**config.mk**
```make
export PLATFORM = ihp-sg13g2
export DESIGN_NAME = arb_merge_n_flat
export DESIGN_NICKNAME = d
export VERILOG_FILES = /design/src/rtl/arb_merge_pkg.sv /design/src/rtl/arb_merge_n_if.sv /design/src/rtl/sync_fifo_n.sv /design/src/rtl/arb_merge_n.sv /design/src/flat_wrapper.sv
export SDC_FILE = /design/constraint.sdc
export NUM_CORES = 1
export LEC_CHECK = 0
export ABC_CLOCK_PERIOD_IN_PS = 1700
export BUFFER_PORTS_ARGS = -buffer_cell sg13g2_buf_2
export CAP_MARGIN = 20
export CORE_MARGIN = 20
export CORE_UTILIZATION = 40
export CTS_BUF_LIST = sg13g2_buf_16
export CTS_CLUSTER_SIZE = 8
export DETAILED_ROUTE_END_ITERATION = 7
export PLACE_DENSITY = 0.57
export SYNTH_ARGS = -nofsm -noshare
export SYNTH_HDL_FRONTEND = slang
export SYNTH_HIERARCHICAL = 1
export SYNTH_SLANG_ARGS = --single-unit
```
**constraint.sdc**
```tcl
create_clock -name clk -period 1.7 [get_ports clk]
set_input_delay 0.34 -clock clk [delete_from_list [all_inputs] [get_ports clk]]
set_output_delay 0.34 -clock clk [all_outputs]
set_load 0.02 [all_outputs]
```
**src/rtl/arb_merge_pkg.sv**
```systemverilog
// arb_merge_pkg
// Shared constants and arbitration helpers for arb_merge_n.
//   ARB_FIXED / ARB_RR : values of the ARB_MODE parameter.
//   MAX_CH             : widest request vector the helpers handle (NUM_CH <= 32).
//   lowest_set()       : index of the lowest set bit (0 when none are set).
//   rr_winner()        : first set bit at or above ptr, wrapping to bit 0.
package arb_merge_pkg;

  localparam int ARB_FIXED = 0;
  localparam int ARB_RR    = 1;
  localparam int MAX_CH    = 32;

  function automatic int lowest_set(input logic [MAX_CH-1:0] req);
    int idx;
    idx = 0;
    for (int i = MAX_CH - 1; i >= 0; i--) begin
      if (req[i]) idx = i;
    end
    return idx;
  endfunction

  // Requests below ptr are masked off first; if nothing remains at or above
  // ptr the search wraps around and takes the lowest request overall.
  function automatic int rr_winner(input logic [MAX_CH-1:0] req, input int ptr);
    logic [MAX_CH-1:0] upper;
    upper = req & ~((MAX_CH'(1) << ptr) - MAX_CH'(1));
    return (upper != '0) ? lowest_set(upper) : lowest_set(req);
  endfunction

endpackage

```
**src/rtl/arb_merge_n_if.sv**
```systemverilog
// arb_merge_n_if
// Handshake bundle of arb_merge_n: NUM_CH producer channels in, one merged
// stream out.
//   i_drive_n / i_data_n / o_free_n : per-channel valid, packed payload, ready
//   o_driveNext / o_data / i_freeNext : merged output valid, payload, ready
//   o_idle  : nothing buffered and no word on the output
//   o_srcId : source channel of o_data (only with ARB_MERGE_SRCID_EN)
// Modports: slave = the merge block, master = the producers/consumer side.
interface arb_merge_n_if #(
  parameter int NUM_CH     = 8,
  parameter int DATA_WIDTH = 12
);
  import arb_merge_pkg::*;

  localparam int ID_W = $clog2(NUM_CH);

  logic [NUM_CH-1:0]            i_drive_n;
  logic [NUM_CH*DATA_WIDTH-1:0] i_data_n;
  logic [NUM_CH-1:0]            o_free_n;
  logic                         o_driveNext;
  logic [DATA_WIDTH-1:0]        o_data;
  logic                         i_freeNext;
  logic                         o_idle;
`ifdef ARB_MERGE_SRCID_EN
  logic [ID_W-1:0]              o_srcId;

  modport slave  (input  i_drive_n, i_data_n, i_freeNext,
                  output o_free_n, o_driveNext, o_data, o_idle, o_srcId);
  modport master (output i_drive_n, i_data_n, i_freeNext,
                  input  o_free_n, o_driveNext, o_data, o_idle, o_srcId);
`else
  modport slave  (input  i_drive_n, i_data_n, i_freeNext,
                  output o_free_n, o_driveNext, o_data, o_idle);
  modport master (output i_drive_n, i_data_n, i_freeNext,
                  input  o_free_n, o_driveNext, o_data, o_idle);
`endif

endinterface

```
**src/rtl/sync_fifo_n.sv**
```systemverilog
// sync_fifo_n
// Single-clock FIFO with a combinational read port (head word always on rdata).
//   clk, rst     : clock, asynchronous active-high reset (pointers only)
//   push, wdata  : write request and data, ignored when full
//   pop          : advance past the head word, ignored when empty
//   rdata        : current head word (undefined when empty)
//   full, empty  : status from the registered pointers
// Pointers carry one wrap bit above the address: equal addresses with equal
// wrap bits means empty, with different wrap bits means full.
module sync_fifo_n
  import arb_merge_pkg::*;
#(
  parameter int DATA_WIDTH = 12,
  parameter int FIFO_DEPTH = 4
) (
  input  logic                  clk,
  input  logic                  rst,
  input  logic                  push,
  input  logic                  pop,
  input  logic [DATA_WIDTH-1:0] wdata,
  output logic [DATA_WIDTH-1:0] rdata,
  output logic                  full,
  output logic                  empty
);

  localparam int AW = $clog2(FIFO_DEPTH);

  logic [DATA_WIDTH-1:0] mem [FIFO_DEPTH];
  logic [AW:0]           wr_ptr;
  logic [AW:0]           rd_ptr;
  logic                  do_push;
  logic                  do_pop;

  assign empty   = (wr_ptr == rd_ptr);
  assign full    = (wr_ptr[AW-1:0] == rd_ptr[AW-1:0]) && (wr_ptr[AW] != rd_ptr[AW]);
  assign do_push = push && !full;
  assign do_pop  = pop && !empty;
  assign rdata   = mem[rd_ptr[AW-1:0]];

  // NOTE: state registers use non-blocking assignments so every flop samples pre-edge values.
  always_ff @(posedge clk or posedge rst) begin
    if (rst) begin
      wr_ptr <= '0;
      rd_ptr <= '0;
    end else begin
      if (do_push) wr_ptr <= wr_ptr + (AW+1)'(1);
      if (do_pop)  rd_ptr <= rd_ptr + (AW+1)'(1);
    end
  end

  // NOTE: the storage array is not reset; the pointers alone define which entries are valid.
  always_ff @(posedge clk) begin
    if (do_push) mem[wr_ptr[AW-1:0]] <= wdata;
  end

endmodule

```
**src/rtl/arb_merge_n.sv**
```systemverilog
// arb_merge_n
// N-to-1 arbitrated merge: each producer channel feeds its own sync_fifo_n,
// and one non-empty FIFO per load is popped into a registered output stage.
//   clk, rst : clock, asynchronous active-high reset
//   bus      : arb_merge_n_if.slave (channel inputs, merged output, o_idle)
// Parameters: NUM_CH (2..32), DATA_WIDTH, FIFO_DEPTH (power of two, >= 2),
// ARB_MODE (ARB_FIXED: lowest index wins, ARB_RR: rotating pointer).
// Optional: ARB_MERGE_SRCID_EN stores the channel index with each FIFO entry
// and presents it on o_srcId alongside o_data.
module arb_merge_n
  import arb_merge_pkg::*;
#(
  parameter int NUM_CH     = 8,
  parameter int DATA_WIDTH = 12,
  parameter int FIFO_DEPTH = 4,
  parameter int ARB_MODE   = ARB_FIXED
) (
  input logic         clk,
  input logic         rst,
  arb_merge_n_if.slave bus
);

  localparam int ID_W = $clog2(NUM_CH);
`ifdef ARB_MERGE_SRCID_EN
  localparam int ENTRY_W = DATA_WIDTH + ID_W;
`else
  localparam int ENTRY_W = DATA_WIDTH;
`endif

  logic [NUM_CH-1:0]     full;
  logic [NUM_CH-1:0]     empty;
  logic [NUM_CH-1:0]     free;
  logic [NUM_CH-1:0]     push;
  logic [NUM_CH-1:0]     pop;
  logic [NUM_CH-1:0]     req;
  logic [ENTRY_W-1:0]    rd_entry [NUM_CH];

  logic                  rdy_q;
  logic [ID_W-1:0]       ptr_q;
  logic [ID_W-1:0]       win_idx;
  logic                  drive_q;
  logic [DATA_WIDTH-1:0] data_q;
  logic                  any_req;
  logic                  load;
  logic                  grant;

  // Holds every o_free_n low while rst is asserted; the FIFOs come out of
  // reset empty, so without this the channels would look ready during reset.
  always_ff @(posedge clk or posedge rst) begin
    if (rst) rdy_q <= 1'b0;
    else     rdy_q <= 1'b1;
  end

  // Readiness comes only from the registered count, so a full FIFO refuses a
  // push even in the cycle it is being popped.
  assign free         = ~full & {NUM_CH{rdy_q}};
  assign push         = bus.i_drive_n & free;
  assign bus.o_free_n = free;

  for (genvar k = 0; k < NUM_CH; k++) begin : g_ch
    logic [ENTRY_W-1:0] wr_entry;
`ifdef ARB_MERGE_SRCID_EN
    assign wr_entry = {ID_W'(k), bus.i_data_n[k*DATA_WIDTH +: DATA_WIDTH]};
`else
    assign wr_entry = bus.i_data_n[k*DATA_WIDTH +: DATA_WIDTH];
`endif

    sync_fifo_n #(
      .DATA_WIDTH (ENTRY_W),
      .FIFO_DEPTH (FIFO_DEPTH)
    ) u_fifo (
      .clk   (clk),
      .rst   (rst),
      .push  (push[k]),
      .pop   (pop[k]),
      .wdata (wr_entry),
      .rdata (rd_entry[k]),
      .full  (full[k]),
      .empty (empty[k])
    );

    assign pop[k] = grant && (win_idx == ID_W'(k));
  end

  assign req     = ~empty;
  assign any_req = |req;
  // The output stage accepts a new word when it is empty or being drained.
  assign load    = ~drive_q | bus.i_freeNext;
  assign grant   = load & any_req;

  // NOTE: every variable assigned in always_comb gets a default first so no latch is inferred.
  always_comb begin
    win_idx = '0;
    if (ARB_MODE == ARB_RR) win_idx = ID_W'(rr_winner(MAX_CH'(req), int'(ptr_q)));
    else                    win_idx = ID_W'(lowest_set(MAX_CH'(req)));
  end

`ifdef ARB_MERGE_SRCID_EN
  logic [ID_W-1:0] id_q;

  always_ff @(posedge clk or posedge rst) begin
    if (rst)        id_q <= '0;
    else if (grant) id_q <= rd_entry[win_idx][ENTRY_W-1:DATA_WIDTH];
  end

  assign bus.o_srcId = id_q;
`endif

  always_ff @(posedge clk or posedge rst) begin
    if (rst) begin
      drive_q <= 1'b0;
      data_q  <= '0;
      ptr_q   <= '0;
    end else begin
      // A load with nothing to grant empties the output; o_data keeps its value.
      if (load) drive_q <= any_req;
      if (grant) begin
        data_q <= rd_entry[win_idx][DATA_WIDTH-1:0];
        if (ARB_MODE == ARB_RR) begin
          ptr_q <= (win_idx == ID_W'(NUM_CH - 1)) ? '0 : win_idx + ID_W'(1);
        end
      end
    end
  end

  assign bus.o_driveNext = drive_q;
  assign bus.o_data      = data_q;
  assign bus.o_idle      = ~drive_q & (&empty);

endmodule

```
**src/flat_wrapper.sv**
```systemverilog
// flat-port wrapper written by rule: the top's interface ports become plain ports
module arb_merge_n_flat import arb_merge_pkg::*;
#(
  parameter int NUM_CH     = 8,
  parameter int DATA_WIDTH = 12,
  parameter int FIFO_DEPTH = 4,
  parameter int ARB_MODE   = ARB_FIXED
)
  (clk, rst, bus_i_drive_n, bus_i_data_n, bus_i_freeNext, bus_o_free_n, bus_o_driveNext, bus_o_data, bus_o_idle);
  arb_merge_n_if #(.NUM_CH(NUM_CH), .DATA_WIDTH(DATA_WIDTH)) bus_i ();
  input logic clk;
  input logic rst;
  input wire logic [$bits(bus_i.i_drive_n)-1:0] bus_i_drive_n;
  input wire logic [$bits(bus_i.i_data_n)-1:0] bus_i_data_n;
  input wire logic [$bits(bus_i.i_freeNext)-1:0] bus_i_freeNext;
  output wire logic [$bits(bus_i.o_free_n)-1:0] bus_o_free_n;
  output wire logic [$bits(bus_i.o_driveNext)-1:0] bus_o_driveNext;
  output wire logic [$bits(bus_i.o_data)-1:0] bus_o_data;
  output wire logic [$bits(bus_i.o_idle)-1:0] bus_o_idle;
  assign bus_i.i_drive_n = bus_i_drive_n;
  assign bus_i.i_data_n = bus_i_data_n;
  assign bus_i.i_freeNext = bus_i_freeNext;
  assign bus_o_free_n = bus_i.o_free_n;
  assign bus_o_driveNext = bus_i.o_driveNext;
  assign bus_o_data = bus_i.o_data;
  assign bus_o_idle = bus_i.o_idle;
  arb_merge_n #(.NUM_CH(NUM_CH), .DATA_WIDTH(DATA_WIDTH), .FIFO_DEPTH(FIFO_DEPTH), .ARB_MODE(ARB_MODE)) u_core (.clk(clk), .rst(rst), .bus(bus_i));
endmodule
```
==> flow_summary.ini <==
[floorplan]
tap_cells = 0
start_util_pct = 40.6
die-area_sq_mm = 0.123
core_area_sq_mm = 0.0949
row_count = 81
die_w_um = 350
fp.dieH_um = 350
io_pins = 129

[sta]
setup_viol = 8
slew_violations = 0
fmax_mhz = 535
drv_fanout = 0
maxSlewHeadroom_pct = 84.9
rsz0062_at_grt = true
post-route-min-period_ns = 1.87
skew_ns = 0.00771
fin_crit_sh_pct = 110
finalHoldViolCount = 0
tightest_slew_ns = 0.378
setup_slack_ns = -0.170

[cells_and_area]
drive_above_1_share_pct = 15.4
utilization_pct = 49.8
fin_cells = 2261
syn_to_final_growth_pct = 22.6
fillCellCount = 5163
antenna_cells_inserted = 0
regArea_sq_mm = 0.0219
nets = 2369
multiInputGateArea_sq_mm = 0.0151

[logic_synthesis]
syn_inst = 1475
synth-seq-cells = 446
synthTopCellsByArea = dfrbpq_1 57%, mux2_1 18%, mux4_1 9.5%, xnor2_1 2.4%, buf_8 1.6%
yosysTopAreaCell = dfrbpq_1
ys.warnings.count = 12
synth_cell_types = 35
synth_seq_area_share_pct = 56.7
ys.flop_type = dfrbpq_1
synth_top_area_share_pct = 56.7
synth_area_sq_mm = 0.0385
avgSynthCellArea_sq_um = 26.1

[critical_path]
crit_slowest_cell = dfrbpq_1
crit_fanout = 2
crit_type = reg -> out
critPathTopFamily = simple AND/OR/NAND/NOR gates
arrival_ns = 1.53
crit_path_frequent_cell = buf_1
slowest_delay_ns = 0.19
end_kind = primary output
path_cells = xnor2_1, nand3_1, buf_2, inv_4, buf_1, nand4_1, buf_1, or2_1, nor2_2, buf_8
crit_buf_inv = 5
critPathRequiredTime_ns = 1.36
crit_path_start_kind = register

[outcome]
status = finished with violations
violations = setup timing

[global_route]
grt_use_total_pct = 7.91
grt_pass1_vias = 14600
grt_max_degree = 9
grt_overflow_total = 0
grt_pass1_wl_um = 111000
antenna_found_initial = 0

[place]
gp_congestion = 0.494
place_ws_ns = -0.137
numPortBuffers = 128
dp_hpwl_um = 59000
dp_cells = 2129

[clock_network]
cts_root_buf = buf_16
cts_tree = done
cts-htree-levels = 3
clk_latency_ns = 0.30
clk_pin_slew_ns = 0.02
cts_buffers = 65
clock_sinks = 446
cts_buffer_depth = 3

[routing]
first_pass_iters = 4
wirelength_um = 75800
route.detailed.drc = 0
viasPerCell = 5.87
routedWlPerCell_um = 33.5
vias = 13300
drt_iter0_drc = 512
ant_nets = 0

[pwr]
p_comb_share_pct = 26.1
p_sw_mw = 9.54
switching_share_pct = 22.4
powerDensity_mw_per_mm2 = 901
seq_power_share_pct = 53.7
power_frac_clock_pct = 20.2
internal_power_mw = 33.0
p_total_mw = 42.6
cellLeakagePower_nw = 3310
peakVddDrop_uv = 25600

[hold_path]
hold_class = in -> reg

[run]
maxCapViolCount = 0
==> layout make-up <==
cell class	instances	share of cell area [%]
Timing Repair Buffer	436	8.85
Inverter	61	0.749
Tie cell	385	5.91
Multi-Input combinational cell	867	32.0
Clock inverter	1	0.0154
Sequential cell	446	46.3
Clock buffer	65	6.24
==> synthesized netlist by cell type, types with 3 or more instances <==
cell,number
a21o_1,21
and4_1,8
or3_1,8
dfrbpq_1,446
mux2_1,384
a21oi_1,13
or4_1,7
and4_2,8
nand2b_1,9
buf_4,10
and3_1,8
nand3_1,65
tiehi,9
xnor2_1,64
nand2_1,32
mux4_1,96
xor2_1,16
buf_2,37
buf_8,26
buf_1,18
inv_1,61
nor2b_1,11
a221oi_1,37
a22oi_1,5
nand4_1,18
nor2_1,13
o21ai_1,3
and2_1,32
==> per-layer routing <==
layer,track usage [%],vias up,wire (um)
Metal4,0,7,781
Metal3,13.0,138,33800
Metal5,0,-,118
Metal1,-,7057,-
Metal2,19.3,6079,41000
==> power groups by stage <==
stage	clock network, mW	logic, mW	registers, mW
after floorplan	0	7.58	22.5
after global placement	0	10.6	22.9
after detailed placement	0	10.6	23.0
after CTS	8.69	10.9	22.9
after global routing	9.07	12.1	23.3
final	8.60	11.1	22.9
==> kinds of logic after synthesis <==
logic type / after synthesis / synth area share [%]
AOI/OAI and AO/OA: 80 / 2.64
xor gates and xnor gates: 80 / 3.01
buffers and inverters: 153 / 4.16
DFF: 446 / 56.7
muxes: 480 / 27.6
other: 9 / 0.169
and+or+nand+nor: 227 / 5.76
==> placed cells by master, fill, tap and decap left out, types with 7 or more instances in the layout <==
| cell | Yosys | routed |
|---|---|---|
| a21o_1 | 21 | 21 |
| a21oi_1 | 13 | 10 |
| a221oi_1 | 37 | 37 |
| and2_1 | 32 | 27 |
| and4_1 | 8 | 8 |
| and4_2 | 8 | 8 |
| buf_1 | 18 | 209 |
| buf_16 | 1 | 67 |
| buf_2 | 37 | 174 |
| buf_4 | 10 | 23 |
| buf_8 | 26 | 28 |
| dfrbpq_1 | 446 | 435 |
| dfrbpq_2 | 0 | 11 |
| inv_1 | 61 | 51 |
| inv_2 | 0 | 10 |
| mux2_1 | 384 | 384 |
| mux4_1 | 96 | 96 |
| nand2_1 | 32 | 29 |
| nand2b_1 | 9 | 9 |
| nand3_1 | 65 | 65 |
| nand4_1 | 18 | 18 |
| nor2_1 | 13 | 9 |
| nor2b_1 | 11 | 7 |
| or3_1 | 8 | 8 |
| or4_1 | 7 | 7 |
| tiehi | 9 | 385 |
| xnor2_1 | 64 | 64 |
| xor2_1 | 16 | 16 |
==> stage by stage <==
step           instance area [sq um]  hold slack [ns]  setup TNS (ns)
2_1_floorplan                  41300            0.282               0
4_1_cts                        46700            0.205           -1.99
6_report                       47300            0.260          -0.334
3_5_place_dp                   43400            0.297           -2.08
5_1_grt                        47300            0.206           -4.70
3_3_place_gp                   43400            0.298          -0.666
==> sequential cells by signal, summed over array words and instances (netlist names) <==
register	count
u_core/bus.o_driveNext	1
u_core/g_ch.u_fifo/wr_ptr	24
u_core/bus.o_data	12
u_core/g_ch.u_fifo/rd_ptr	24
u_core/rdy_q	1
u_core/g_ch.u_fifo/mem	384
==> what timing repair did <==
item | 4_1_cts | 5_1_grt
gates resized for setup | 34 | 68
setup endpoints to repair | 48 | 138
setup buffers | 47 | 58
hold buffers | 0 | 0
pin swaps | 29 | 56
==> path summary, 6_finish.rpt <==
path	start	slack [ns]	depth (start not counted)	end
hold / removal	bus_i_data_n[91]	0.26	2	u_core/g_ch[7].u_fifo/mem[0][7]$_DFFE_PP_
max in group asynchronous	rst	0.82	3	u_core/bus.o_data[6]$_DFFE_PP0P_
min in group asynchronous	rst	0.53	2	u_core/g_ch[3].u_fifo/wr_ptr[1]$_DFFE_PP0P_
hold reg to reg	u_core/g_ch[7].u_fifo/mem[2][8]$_DFFE_PP_	0.31	1	u_core/g_ch[7].u_fifo/mem[2][8]$_DFFE_PP_
setup / recovery	u_core/g_ch[5].u_fifo/wr_ptr[2]$_DFFE_PP0P_	-0.17	10	bus_o_idle
setup reg to reg	u_core/g_ch[2].u_fifo/wr_ptr[2]$_DFFE_PP0P_	-0.06	13	u_core/bus.o_data[5]$_DFFE_PP0P_
Power figures use the tool's default switching activity.
